## config.mk

```make
export PLATFORM = asap7
export DESIGN_NAME = uart_rx_frame_ctrl
export DESIGN_NICKNAME = d
export VERILOG_FILES = /design/src/rtl/uart_rx_frame_ctrl_pkg.sv /design/src/rtl/uart_rx_frame_fifo.sv /design/src/rtl/uart_rx_frame_ctrl.sv
export SDC_FILE = /design/constraint.sdc
export NUM_CORES = 1
export LEC_CHECK = 0
export ABC_AREA = 1
export BUFFER_PORTS_ARGS = -buffer_cell BUFx2_ASAP7_75t_R
export CAP_MARGIN = 20
export CORE_MARGIN = 1
export CORE_UTILIZATION = 48
export CORNER = WC
export CTS_BUF_LIST = BUFx4_ASAP7_75t_R BUFx8_ASAP7_75t_R
export DETAILED_ROUTE_END_ITERATION = 12
export PLACE_DENSITY = 0.68
export SYNTH_ARGS = -nofsm -noshare
export SYNTH_HDL_FRONTEND = slang
export SYNTH_SLANG_ARGS = --single-unit
```

## constraint.sdc

```tcl
# times in ps, capacitances in fF
create_clock -name clk -period 1360 [get_ports clk]
set_input_delay 136 -clock clk [delete_from_list [all_inputs] [get_ports clk]]
set_output_delay 136 -clock clk [all_outputs]
set_load 1 [all_outputs]
```

## src/rtl/uart_rx_frame_ctrl_pkg.sv

```systemverilog
// Shared FSM state encoding and default widths for the UART RX frame controller.
package uart_rx_frame_ctrl_pkg;

  localparam int unsigned DEF_PAYLOAD_BITS = 8;

  typedef enum logic [1:0] {
    ST_DISABLED = 2'd0,
    ST_EMPTY    = 2'd1,
    ST_HOLD     = 2'd2
  } state_t;

endpackage

```

## src/rtl/uart_rx_frame_fifo.sv

```systemverilog
// Synchronous first-word-fall-through FIFO holding {last,data} entries.
module uart_rx_frame_fifo
  import uart_rx_frame_ctrl_pkg::*;
#(
  parameter int unsigned WIDTH = DEF_PAYLOAD_BITS + 1,
  parameter int unsigned DEPTH = 4
) (
  input  logic                    clk,
  input  logic                    resetn,
  input  logic                    i_wr,
  input  logic [WIDTH-1:0]        i_wdata,
  input  logic                    i_rd,
  output logic [WIDTH-1:0]        o_rdata,
  output logic                    o_full,
  output logic                    o_empty,
  output logic [$clog2(DEPTH):0]  o_level
);

  localparam int unsigned AW = $clog2(DEPTH);

  logic [WIDTH-1:0] r_mem [DEPTH];
  logic [AW-1:0]    r_wptr;
  logic [AW-1:0]    r_rptr;
  logic [AW:0]      r_level;
  logic             w_do_wr;
  logic             w_do_rd;

  assign o_full  = (r_level == (AW+1)'(DEPTH));
  assign o_empty = (r_level == '0);
  assign o_level = r_level;
  assign o_rdata = r_mem[r_rptr];

  // A write while full is accepted only when the head leaves in the same cycle.
  assign w_do_rd = i_rd && !o_empty;
  assign w_do_wr = i_wr && (!o_full || w_do_rd);

  always_ff @(posedge clk or negedge resetn) begin
    if (!resetn) begin
      r_wptr  <= '0;
      r_rptr  <= '0;
      r_level <= '0;
    end else begin
      if (w_do_wr) r_wptr <= r_wptr + 1'b1;
      if (w_do_rd) r_rptr <= r_rptr + 1'b1;
      case ({w_do_wr, w_do_rd})
        2'b10:   r_level <= r_level + 1'b1;
        2'b01:   r_level <= r_level - 1'b1;
        default: ;
      endcase
    end
  end

  always_ff @(posedge clk) begin
    if (w_do_wr) r_mem[r_wptr] <= i_wdata;
  end

endmodule

```

## src/rtl/uart_rx_frame_ctrl.sv

```systemverilog
// UART RX frame controller: holds the newest byte until its frame position is known,
// then pushes {last,data} into an FWFT FIFO. Optional counters: UART_RX_FRAME_CTRL_STATS_EN.
module uart_rx_frame_ctrl
  import uart_rx_frame_ctrl_pkg::*;
#(
  parameter int unsigned PAYLOAD_BITS = DEF_PAYLOAD_BITS,
  parameter int unsigned FIFO_DEPTH   = 4,
  parameter int unsigned TIMER_W      = 16
) (
  input  logic                          clk,
  input  logic                          resetn,
  input  logic                          cfg_en,
  input  logic [TIMER_W-1:0]            cfg_timeout,
  input  logic                          clr_status,
  output logic                          rx_en,
  input  logic                          rx_valid,
  input  logic                          rx_break,
  input  logic [PAYLOAD_BITS-1:0]       rx_data,
  output logic                          m_valid,
  input  logic                          m_ready,
  output logic [PAYLOAD_BITS-1:0]       m_data,
  output logic                          m_last,
  output logic                          overflow,
  output logic                          break_seen,
  output logic [$clog2(FIFO_DEPTH):0]   fifo_level
`ifdef UART_RX_FRAME_CTRL_STATS_EN
  ,
  output logic [15:0]                   stat_bytes,
  output logic [15:0]                   stat_frames
`endif
);

  state_t                  r_state;
  state_t                  w_state_nxt;
  logic [PAYLOAD_BITS-1:0] r_hold;
  logic [TIMER_W-1:0]      r_idle;
  logic                    r_rx_en;
  logic                    r_overflow;
  logic                    r_break_seen;
  logic                    w_load;
  logic                    w_push;
  logic                    w_push_last;
  logic                    w_set_break;
  logic                    w_timeout_hit;
  logic                    w_pop;
  logic                    w_full;
  logic                    w_empty;
  logic                    w_drop;
  logic [PAYLOAD_BITS:0]   w_rdata;

  assign w_timeout_hit = (cfg_timeout != '0) && (r_idle == cfg_timeout - 1'b1);

  always_comb begin
    w_state_nxt = r_state;
    w_load      = 1'b0;
    w_push      = 1'b0;
    w_push_last = 1'b0;
    w_set_break = 1'b0;
    case (r_state)
      ST_DISABLED: if (cfg_en) w_state_nxt = ST_EMPTY;
      ST_EMPTY: begin
        w_set_break = rx_valid && rx_break;
        if (rx_valid && !rx_break) begin
          w_load      = 1'b1;
          w_state_nxt = ST_HOLD;
        end else if (!cfg_en) begin
          w_state_nxt = ST_DISABLED;
        end
      end
      ST_HOLD: begin
        if (rx_valid && rx_break) begin
          w_push      = 1'b1;
          w_push_last = 1'b1;
          w_set_break = 1'b1;
          w_state_nxt = ST_EMPTY;
        end else if (rx_valid) begin
          w_push = 1'b1;
          w_load = 1'b1;
        end else if (!cfg_en) begin
          w_push      = 1'b1;
          w_push_last = 1'b1;
          w_state_nxt = ST_DISABLED;
        end else if (w_timeout_hit) begin
          w_push      = 1'b1;
          w_push_last = 1'b1;
          w_state_nxt = ST_EMPTY;
        end
      end
      default: w_state_nxt = ST_DISABLED;
    endcase
  end

  assign w_pop  = !w_empty && m_ready;
  assign w_drop = w_push && w_full && !w_pop;

  always_ff @(posedge clk or negedge resetn) begin
    if (!resetn) begin
      r_state      <= ST_DISABLED;
      r_hold       <= '0;
      r_idle       <= '0;
      r_rx_en      <= 1'b0;
      r_overflow   <= 1'b0;
      r_break_seen <= 1'b0;
    end else begin
      r_state <= w_state_nxt;
      r_rx_en <= cfg_en;
      if (w_load) r_hold <= rx_data;
      if (w_load)                                   r_idle <= '0;
      else if (r_state == ST_HOLD && r_idle != '1)  r_idle <= r_idle + 1'b1;
      if (w_drop)          r_overflow <= 1'b1;
      else if (clr_status) r_overflow <= 1'b0;
      if (w_set_break)     r_break_seen <= 1'b1;
      else if (clr_status) r_break_seen <= 1'b0;
    end
  end

  uart_rx_frame_fifo #(
    .WIDTH (PAYLOAD_BITS + 1),
    .DEPTH (FIFO_DEPTH)
  ) u_fifo (
    .clk     (clk),
    .resetn  (resetn),
    .i_wr    (w_push),
    .i_wdata ({w_push_last, r_hold}),
    .i_rd    (m_ready),
    .o_rdata (w_rdata),
    .o_full  (w_full),
    .o_empty (w_empty),
    .o_level (fifo_level)
  );

  // Stale RAM contents are masked so the stream outputs read 0 while empty.
  assign m_valid    = !w_empty;
  assign m_last     = !w_empty && w_rdata[PAYLOAD_BITS];
  assign m_data     = w_empty ? '0 : w_rdata[PAYLOAD_BITS-1:0];
  assign rx_en      = r_rx_en;
  assign overflow   = r_overflow;
  assign break_seen = r_break_seen;

`ifdef UART_RX_FRAME_CTRL_STATS_EN
  logic [15:0] r_stat_bytes;
  logic [15:0] r_stat_frames;
  logic        w_push_ok;

  assign w_push_ok = w_push && (!w_full || w_pop);

  always_ff @(posedge clk or negedge resetn) begin
    if (!resetn) begin
      r_stat_bytes  <= '0;
      r_stat_frames <= '0;
    end else if (clr_status) begin
      r_stat_bytes  <= '0;
      r_stat_frames <= '0;
    end else if (w_push_ok) begin
      r_stat_bytes <= r_stat_bytes + 1'b1;
      if (w_push_last) r_stat_frames <= r_stat_frames + 1'b1;
    end
  end

  assign stat_bytes  = r_stat_bytes;
  assign stat_frames = r_stat_frames;
`endif

endmodule

```

==> results of run 1 <==
[state kept, by name (all words and copies together), names as in the netlist, 2 cells and up]
| name | flops |
|---|---|
| r_hold | 8 |
| r_idle | 16 |
| r_state | 2 |
| u_fifo.o_level | 3 |
| u_fifo.r_mem | 36 |
| u_fifo.r_rptr | 2 |
| u_fifo.r_wptr | 2 |
[final timing paths]
kind / start / endpoint / slack (ps) / cells past startpoint
worst max register to register: r_idle[1] / u_fifo.r_mem[3][6] / 620 / 15
min in group clk: cfg_en / rx_en / 50 / 1
max in group asynchronous: resetn / r_idle[2] / 1175 / 2
worst max-delay path: cfg_timeout[0] / u_fifo.r_mem[3][6] / 609 / 17
worst min register to register: u_fifo.r_mem[0][4] / u_fifo.r_mem[0][4] / 92 / 3
worst min-delay path: resetn / u_fifo.o_level[2] / 40 / 1
[report_power, final]
part / switching, uW / internal, uW
sequential: 17.2 / 69.9
clock: 17.4 / 13.5
combinational: 56.2 / 44.6
total: 90.8 / 128
[cell families (layout without fill, tap and decap cells)]
family	Yosys count	after routing
xor gates and xnor gates	24	24
AOI/OAI and AO/OA	176	176
DFF	72	72
other	1	36
and+or+nand+nor	126	126
buffers and inverters	130	164
[area by class of cell]
class	instances	area, um2	share of cell area
Tie cell	36	1.57	0.0213
Multi-Input combinational cell	326	36.2	0.489
Inverter	98	4.36	0.0589
Clock buffer	11	1.20	0.0162
Timing Repair Buffer	50	3.65	0.0493
Sequential cell	72	24.1	0.326
Clock inverter	5	0.379	0.00512
Tap cell	86	2.51	0.0339
[Yosys cell counts]
cell type / number
NAND2x1: 33
INVx1: 97
AO21x2: 1
AOI21x1: 18
OR3x1: 2
AO221x1: 1
NAND2x2: 9
NOR3x1: 5
AND3x1: 9
OA211x2: 6
XOR2x1: 1
OA21x2: 3
BUFx6f: 3
AOI211x1: 3
AND5x1: 2
NOR2x2: 4
XNOR2x2: 8
AOI221x1: 1
AO22x1: 2
AND2x2: 9
NAND3x1: 8
XOR2x2: 15
INVx5: 1
DFFHQNx1: 36
AND4x1: 1
OR2x2: 1
OAI21x1: 89
DFFASRHQNx1: 36
TIEHIx1: 1
NOR3x2: 1
AO21x1: 51
BUFx2: 29
AO32x1: 1
NOR2x1: 42
[per-layer routing]
metal	vias up	share of wire	global-route usage	wire length, um
M1	1774	-	-	-
M2	2391	0.43	0.180	496
M3	144	0.48	0.152	557
M4	35	0.057	0.0208	66
M5	0	0.030	0.0267	35
M6	0	0	0	0
M7	-	0	0	0
[per-stage QoR]
step | power, uW | utilization | hold slack, ps | area [um2]
final | 219 | 0.541 | 40.5 | 74.0
after CTS | 221 | 0.541 | 39.3 | 74.0
after global placement | 190 | 0.530 | 91.2 | 72.4
after detailed placement | 191 | 0.530 | 92.1 | 72.4
after global routing | 230 | 0.541 | 34.4 | 74.0
after floorplan | 176 | - | 89.3 | 68.8
==> impl_metrics.env, run 1 <==
export IMPL_outcome="complete, no violations"
export IMPL_clk_latency_ps=92
export IMPL_place_ws_ps=517
export IMPL_max_stage_delay_ps=90
export IMPL_synth_top_cell_area_share=0.203
export IMPL_cellPowerDensity_mw_per_mm2=2970
export IMPL_synth_distinct_cells=34
export IMPL_dieArea_um2=191
export IMPL_critPathSlowestCell="BUFx2"
export IMPL_ys_warn_count=1
export IMPL_critPathLaunchType="primary input"
export IMPL_hold_viol_final=0
export IMPL_final_cell_mix="INVx1, OAI21x1, AO21x1, BUFx2, NOR2x1"
export IMPL_overflow=0
export IMPL_clock_path_buffers=2
export IMPL_fin_crit_ps=751
export IMPL_grt_max_degree=27
export IMPL_synthCells=529
export IMPL_rsz0062_at_grt="no"
export IMPL_hp_class="in2async"
export IMPL_ios=47
export IMPL_cts_tree="built"
export IMPL_worst_clock_skew_ps=7.40
export IMPL_avgSynthCellArea_um2=0.127
export IMPL_synthAdderAreaFrac=0
export IMPL_post_drt_wl_per_cell_um=1.69
export IMPL_crit_family="simple AND/OR/NAND/NOR gates"
export IMPL_worst_pin_slew_ps=234
export IMPL_irDropWorstVdd_v=0.00119
export IMPL_gp_congestion=0.548
export IMPL_setup_violations=0
export IMPL_htreeDepth=3
export IMPL_grt_pass1_wl_um=1950
export IMPL_crit_fanout=20
export IMPL_synth_comb_area_leader="compound AO/OA/AOI/OAI gates"
export IMPL_max_freq_mhz=1330
export IMPL_route_detailed_drc=0
export IMPL_vias=4344
export IMPL_cts_hold_repair_buffers=0
export IMPL_p_leak_uw=0.728
export IMPL_ant_nets=0
export IMPL_final_common_cell="INVx1"
export IMPL_row_count=43
export IMPL_drt_iter0_markers=93
export IMPL_cp_arrival_ps=831
export IMPL_root_buffer="BUFx4"
export IMPL_antenna_cells=0
export IMPL_hpwl_um=881
export IMPL_nFillCells=759
export IMPL_cts_made_buffers=9
export IMPL_layout_cells_non_filler=684
export IMPL_fin_nets=624
export IMPL_relSlewSlack=0.268
export IMPL_routed_wl_um=1160
export IMPL_setup_slack_ps=609
export IMPL_die_y_um=13.8
export IMPL_core_area_um2=137
export IMPL_cts_resized=0
export IMPL_grtUsageTotal=0.0775
export IMPL_cts_clk_slew_worst_paths_ps=37
export IMPL_maxCapViolations=0
export IMPL_first_global_vias=4206
export IMPL_synth_xor_xnor_area_share=0.0574
export IMPL_ys_seq_area_frac=0.359
export IMPL_synthTopCellsByArea="DFFASRHQNx1, DFFHQNx1, OAI21x1"
export IMPL_path_cells="BUFx2 > NOR2x2 > NAND2x2 > NOR2x2 > NAND3x1 > XOR2x2 > NAND3x1 > INVx1 > NAND2x1 > OAI21x1 > OAI21x1 > NOR2x2 > NAND2x1 > BUFx2 > INVx1 > NAND2x2 > OAI21x1"
export IMPL_period_share=0.552
export IMPL_postCtsSetupRepairBufs=0
export IMPL_die_x_um=13.8
export IMPL_start_util=0.492
export IMPL_path_buf_inv=4
export IMPL_syn_cell_area_um2=67.3
export IMPL_setup_tns_ps=0
export IMPL_slew_violations=0
export IMPL_io_buffers=46
export IMPL_drtPass1Iterations=3
export IMPL_yosys_area_top_type="DFFASRHQNx1"
export IMPL_crit_path_end_kind="flop"
export IMPL_crit_type="in2reg"
export IMPL_cp_data_required_time_ps=1441
export IMPL_placedCellCount=668
export IMPL_area_growth_pct=9.99
export IMPL_drive_gt1_frac=0.209
export IMPL_synthSimpleGateAreaFrac=0.193
export IMPL_cts_sinks=72
export IMPL_vias_per_cell=6.35
export IMPL_synth_compound_area_frac=0.287
export IMPL_ys_ff_latch=72
(Power assumes the default switching activity.)
==> run 2, diff against run 1 <==
--- a/config.mk
+++ b/config.mk
@@ -13,7 +13,7 @@
 export CORNER = WC
 export CTS_BUF_LIST = BUFx4_ASAP7_75t_R BUFx8_ASAP7_75t_R
 export DETAILED_ROUTE_END_ITERATION = 12
-export PLACE_DENSITY = 0.68
+export PLACE_DENSITY = 0.71
 export SYNTH_ARGS = -nofsm -noshare
 export SYNTH_HDL_FRONTEND = slang
 export SYNTH_SLANG_ARGS = --single-unit
==> constraint.sdc (replaced) <==
# times in ps, capacitances in fF
create_clock -name clk -period 685 [get_ports clk]
set_input_delay 68.5 -clock clk [delete_from_list [all_inputs] [get_ports clk]]
set_output_delay 68.5 -clock clk [all_outputs]
set_load 1 [all_outputs]
==> run 2 against run 1 <==
Compared with the run above: register-to-register slack worse by 580 ps; largest power group unchanged; global-route usage up 0.12 points; setup slack worse by 570 ps; highest routed layer unchanged.
==> impl_metrics.env, run 2 (synthesis gave the netlist of run 1 again) <==
export IMPL_io_buffers=46
export IMPL_die_x_um=13.8
export IMPL_min_path_cells=2
export IMPL_worst_clock_skew_ps=6.51
export IMPL_cts_made_buffers=9
export IMPL_cts_sinks=72
export IMPL_rsz0062_at_grt="no"
export IMPL_routed_wl_um=1180
export IMPL_slew_violations=0
export IMPL_cellPowerDensity_mw_per_mm2=5790
export IMPL_postCtsSetupRepairBufs=0
export IMPL_nFillCells=748
export IMPL_dieArea_um2=191
export IMPL_htreeDepth=3
export IMPL_top_layer_used="M5"
export IMPL_drive_gt1_frac=0.228
export IMPL_clk_latency_ps=93
export IMPL_area_growth_pct=11.6
export IMPL_layout_cells_non_filler=699
export IMPL_maxCapViolations=0
export IMPL_relSlewSlack=0.327
export IMPL_path_cells="XNOR2x2 > AO21x1 > AND2x2 > NAND2x1 > NOR3x1 > AND2x2 > NAND2x1 > OAI21x1 > OAI21x1 > NOR2x2 > NAND2x1 > BUFx3 > OAI21x1 > OAI21x1"
export IMPL_crit_fanout=18
export IMPL_hold_start="cfg_en"
export IMPL_routedLengthm2_um=464
export IMPL_antenna_cells=0
export IMPL_max_freq_mhz=1550
export IMPL_clock_path_buffers=2
export IMPL_hp_class="in2reg"
export IMPL_crit_top_cell="OAI21x1"
export IMPL_fin_nets=639
export IMPL_overflow=0
export IMPL_hold_viol_final=0
export IMPL_regToRegEndpoint="u_fifo.r_mem[3][6]"
export IMPL_grt_max_degree=23
export IMPL_regArea_um2=24.1
export IMPL_worstReg2RegStart="r_idle[1]"
export IMPL_first_global_vias=4357
export IMPL_setup_slack_ps=38.0
export IMPL_place_ws_ps=-0.429
export IMPL_reg2reg_slack_ps=38
export IMPL_root_buffer="BUFx4"
export IMPL_vias=4460
export IMPL_largest_register_ffs=36
export IMPL_outcome="complete, no violations"
export IMPL_multi_input_area_um2=36.2
export IMPL_core_area_um2=137
export IMPL_regMostFlops="u_fifo.r_mem"
export IMPL_path_buf_inv=1
export IMPL_grt_pass1_wl_um=1980
export IMPL_critical_path_startpoint="r_idle[1]"
export IMPL_post_drt_wl_per_cell_um=1.69
export IMPL_worst_pin_slew_ps=215
export IMPL_hpwl_um=893
export IMPL_placedCellCount=672
export IMPL_max_stage_delay_ps=115
export IMPL_crit_type="reg2reg"
export IMPL_grtUsageTotal=0.0788
export IMPL_crit_path_end_kind="flop"
export IMPL_vias_per_cell=6.38
export IMPL_drt_iter0_markers=64
export IMPL_top_regs="u_fifo.r_mem (36), r_idle (16), r_hold (8)"
export IMPL_final_common_cell="INVx1"
export IMPL_route_detailed_drc=0
export IMPL_route_m3_wl_um=591
export IMPL_r2r_cells=14
export IMPL_die_y_um=13.8
export IMPL_setup_violations=0
export IMPL_critPathSlowestCell="DFFASRHQNx1"
export IMPL_final_util=0.549
export IMPL_cts_clk_slew_worst_paths_ps=35
export IMPL_crit_family="simple AND/OR/NAND/NOR gates"
export IMPL_ios=47
export IMPL_hold_end="rx_en"
export IMPL_ant_nets=0
export IMPL_fin_crit_ps=647
export IMPL_start_util=0.492
export IMPL_irDropWorstVdd_v=0.00257
export IMPL_gp_congestion=0.544
export IMPL_drtPass1Iterations=3
export IMPL_cp_arrival_ps=714
export IMPL_p_leak_uw=0.744
export IMPL_cp_data_required_time_ps=752
export IMPL_final_cell_mix="INVx1, OAI21x1, BUFx2, AO21x1, NOR2x1"
export IMPL_row_count=43
export IMPL_critPathLaunchType="flop"
export IMPL_dr_wl_m4_um=91
export IMPL_cts_tree="built"
export IMPL_period_share=0.945
run 2: how the worst max path moves through the flow:
stage | endpoint | depth (start not counted) | slack [ps]
after CTS | u_fifo.r_mem[3][4] | 14 | 32
after global routing | u_fifo.r_mem[3][3] | 14 | 4
after floorplan | u_fifo.r_mem[0][0] | 14 | 92
after detailed placement | u_fifo.r_mem[3][4] | 15 | -0.4
after global placement | u_fifo.r_mem[3][4] | 15 | 16
final | u_fifo.r_mem[3][6] | 14 | 38
run 2: layout make-up:
| cell class | instances | share of cell area |
|---|---|---|
| clock buffers | 11 | 0.0150 |
| clock inverters | 5 | 0.00427 |
| inverters | 98 | 0.0581 |
| multi-input cells | 326 | 0.482 |
| flip-flops and latches | 72 | 0.322 |
| well taps | 86 | 0.0334 |
| tie cells | 36 | 0.0210 |
| repair buffers | 65 | 0.0645 |
run 2: what timing repair did:
action,in CTS,in global routing
resized for setup,0,0
hold buffers,4,7
endpoints found under the hold margin,17,15
run 2: stage by stage:
stage / setup TNS [ps] / hold WS (ps) / power [uW] / cell area, um2
after floorplan: 0 / 40.3 / 349 / 68.8
after global placement: 0 / 84.6 / 377 / 72.8
after detailed placement: -0.590 / 84.2 / 380 / 72.8
after CTS: 0 / 0.522 / 437 / 74.5
after global routing: 0 / 0.652 / 454 / 75.0
final: 0 / 5.90 / 434 / 75.0
run 2: where the power goes:
part / internal (uW) / leakage [uW] / switching [uW] / total (uW)
combinational: 90.3 / 0.547 / 116 / 207
sequential: 139 / 0.175 / 31.0 / 170
clock: 24.3 / 0.0224 / 33.4 / 57.7
total: 253 / 0.744 / 180 / 434
run 2: routing by layer:
metal  global-route usage  vias up
M1                      -     1804
M2                  0.176     2432
M3                  0.161      187
M4                 0.0280       37
M5                 0.0198        0
M6                      0        0
M7                      0        -
==> run 3, diff against run 2 <==
--- a/config.mk
+++ b/config.mk
@@ -9,11 +9,11 @@
 export BUFFER_PORTS_ARGS = -buffer_cell BUFx2_ASAP7_75t_R
 export CAP_MARGIN = 20
 export CORE_MARGIN = 1
-export CORE_UTILIZATION = 48
+export CORE_UTILIZATION = 45
 export CORNER = WC
-export CTS_BUF_LIST = BUFx4_ASAP7_75t_R BUFx8_ASAP7_75t_R
+export CTS_BUF_LIST = BUFx8_ASAP7_75t_R BUFx16f_ASAP7_75t_R
 export DETAILED_ROUTE_END_ITERATION = 12
-export PLACE_DENSITY = 0.71
+export PLACE_DENSITY = 0.67
 export SYNTH_ARGS = -nofsm -noshare
 export SYNTH_HDL_FRONTEND = slang
 export SYNTH_SLANG_ARGS = --single-unit
==> run 3 against run 2 <==
Compared with the run above: critical path depth did not move; non-clock buffer count fell by 9; cell count fell by 1.0%; first-iteration DRC count fell by 33%; setup slack improved by 3.1 ps; via count fell by 0.61%; clock-buffer cell count fell by 1; sequential share of layout area barely moved; routed wire length fell by 2.0%; flip-flop and latch count did not move; critical path type unchanged; largest power group unchanged.
==> impl_metrics.env, run 3 (synthesis gave the netlist of run 1 again) <==
export IMPL_routedLengthm2_um=458
export IMPL_irDropWorstVdd_v=0.00189
export IMPL_cts_sinks=72
export IMPL_crit_top_cell="OAI21x1"
export IMPL_crit_family="simple AND/OR/NAND/NOR gates"
export IMPL_critPathLaunchType="flop"
export IMPL_rsz0062_at_grt="no"
export IMPL_ios=47
export IMPL_root_buffer="BUFx8"
export IMPL_crit_path_end_kind="flop"
export IMPL_cts_clk_slew_worst_paths_ps=24
export IMPL_relSlewSlack=0.320
export IMPL_clock_path_buffers=2
export IMPL_max_freq_mhz=1550
export IMPL_final_cell_area_um2=75.1
export IMPL_drtPass1Iterations=3
export IMPL_cp_arrival_ps=694
export IMPL_fin_nets=630
export IMPL_postCtsSetupRepairBufs=0
export IMPL_ant_nets=0
export IMPL_antenna_cells=0
export IMPL_regMostFlops="u_fifo.r_mem"
export IMPL_maxCapViolations=0
export IMPL_hpwl_um=902
export IMPL_fin_crit_ps=644
export IMPL_routed_wl_um=1150
export IMPL_finalPower_uw=452
export IMPL_dieArea_um2=202
export IMPL_critPathSlowestCell="DFFASRHQNx1"
export IMPL_route_m3_wl_um=584
export IMPL_setup_tns_ps=0
export IMPL_io_buffers=46
export IMPL_crit_end="u_fifo.r_mem[2][2]"
export IMPL_row_count=44
export IMPL_dr_wl_m4_um=75
export IMPL_hp_class="in2async"
export IMPL_cellPowerDensity_mw_per_mm2=6020
export IMPL_cts_made_buffers=9
export IMPL_worstReg2RegStart="r_idle[1]"
export IMPL_p_leak_uw=0.749
export IMPL_path_cells="XNOR2x2 > AO21x1 > AND2x2 > NAND2x1 > NOR3x1 > AND2x2 > NAND2x1 > OAI21x1 > OAI21x1 > NOR2x2 > NAND2x2 > BUFx2 > OAI21x1 > OAI21x1"
export IMPL_top_regs="u_fifo.r_mem (36), r_idle (16), r_hold (8)"
export IMPL_drive_gt1_frac=0.217
export IMPL_largest_register_ffs=36
export IMPL_area_growth_pct=11.6
export IMPL_die_x_um=14.2
export IMPL_core_area_um2=144
export IMPL_cts_resized=0
export IMPL_cp_depth=14
export IMPL_crit_fanout=9
export IMPL_overflow=0
export IMPL_regToRegEndpoint="u_fifo.r_mem[2][2]"
export IMPL_max_stage_delay_ps=112
export IMPL_outcome="complete, no violations"
export IMPL_worst_clock_skew_ps=4.99
export IMPL_slew_violations=0
export IMPL_post_drt_wl_per_cell_um=1.67
export IMPL_worst_pin_slew_ps=218
export IMPL_htreeDepth=3
export IMPL_crit_type="reg2reg"
export IMPL_reg2reg_slack_ps=41
export IMPL_r2r_cells=14
export IMPL_timing_hold_ws_ps=1.58
export IMPL_grt_max_degree=23
export IMPL_final_util=0.520
export IMPL_setup_violations=0
export IMPL_first_global_vias=4299
export IMPL_grt_pass1_wl_um=1950
export IMPL_vias_per_cell=6.41
export IMPL_die_y_um=14.2
export IMPL_route_detailed_drc=0
export IMPL_vias=4433
export IMPL_clk_latency_ps=76
export IMPL_gp_congestion=0.547
export IMPL_start_util=0.466
export IMPL_drt_iter0_markers=43
export IMPL_cp_data_required_time_ps=735
export IMPL_critical_path_startpoint="r_idle[1]"
export IMPL_path_buf_inv=1
export IMPL_grtUsageTotal=0.0755
export IMPL_period_share=0.940
export IMPL_cts_tree="built"
export IMPL_cts_hold_repair_buffers=0
export IMPL_placed_cell_area_um2=72.8
export IMPL_hold_viol_final=0
export IMPL_final_cell_mix="INVx1, OAI21x1, BUFx2, AO21x1, NOR2x1"
export IMPL_final_common_cell="INVx1"
[run 3: cell types whose count changed in the layout (fill, tap and decap cells not counted), sizes merged]
cell,previous run,this run
INV,103,104
BUF,76,66
[run 3: worst register-to-register path, stage delays in order (launching register included)]
cell and delay, ps:
DFFASRHQNx1 112, XNOR2x2 73, AO21x1 34, AND2x2 31
NAND2x1 20, NOR3x1 29, AND2x2 40, NAND2x1 18
OAI21x1 18, OAI21x1 42, NOR2x2 38, NAND2x2 53
BUFx2 66, OAI21x1 25, OAI21x1 19
[run 3: metrics by stage]
stage / cells / setup WS [ps]
floorplan: 564 / 91.8
global placement: 675 / 14.2
detailed placement: 675 / 3.51
CTS: 691 / 36.8
global route: 692 / 17.9
finish: 692 / 41.0
[run 3: worst min path at each step]
stage / start / endpoint / slack [ps] / cells past startpoint
2_1_floorplan: resetn / break_seen / 40 / 0
3_3_place_gp: cfg_en / rx_en / 85 / 1
3_5_place_dp: cfg_en / rx_en / 84 / 1
4_1_cts: cfg_en / rx_en / 0.6 / 1
5_1_grt: resetn / u_fifo.o_level[2] / 2 / 1
6_report: resetn / rx_en / 2 / 1
[run 3: power breakdown]
group	total (uW)	switching [uW]	internal (uW)	leakage [uW]
Sequential	170	30.8	139	0.175
Clock	76.3	35.3	41.0	0.0387
Combinational	206	115	89.5	0.536
Total	452	182	270	0.749
[run 3: cell type report]
| cell class | count | area, um2 |
|---|---|---|
| fill | 792 | 69.3 |
| multi-input combinational | 326 | 36.2 |
| sequential | 72 | 24.1 |
| inverter | 98 | 4.36 |
| timing repair buffer | 56 | 4.10 |
| tap | 88 | 2.57 |
| clock buffer | 10 | 1.75 |
| tie | 36 | 1.57 |
| clock inverter | 6 | 0.408 |
[run 3: metal layers]
layer  share of wire  global-route usage
M7                 0                   0
M6                 0                   0
M5             0.031              0.0224
M4             0.065              0.0215
M3              0.51               0.157
M2              0.40               0.166
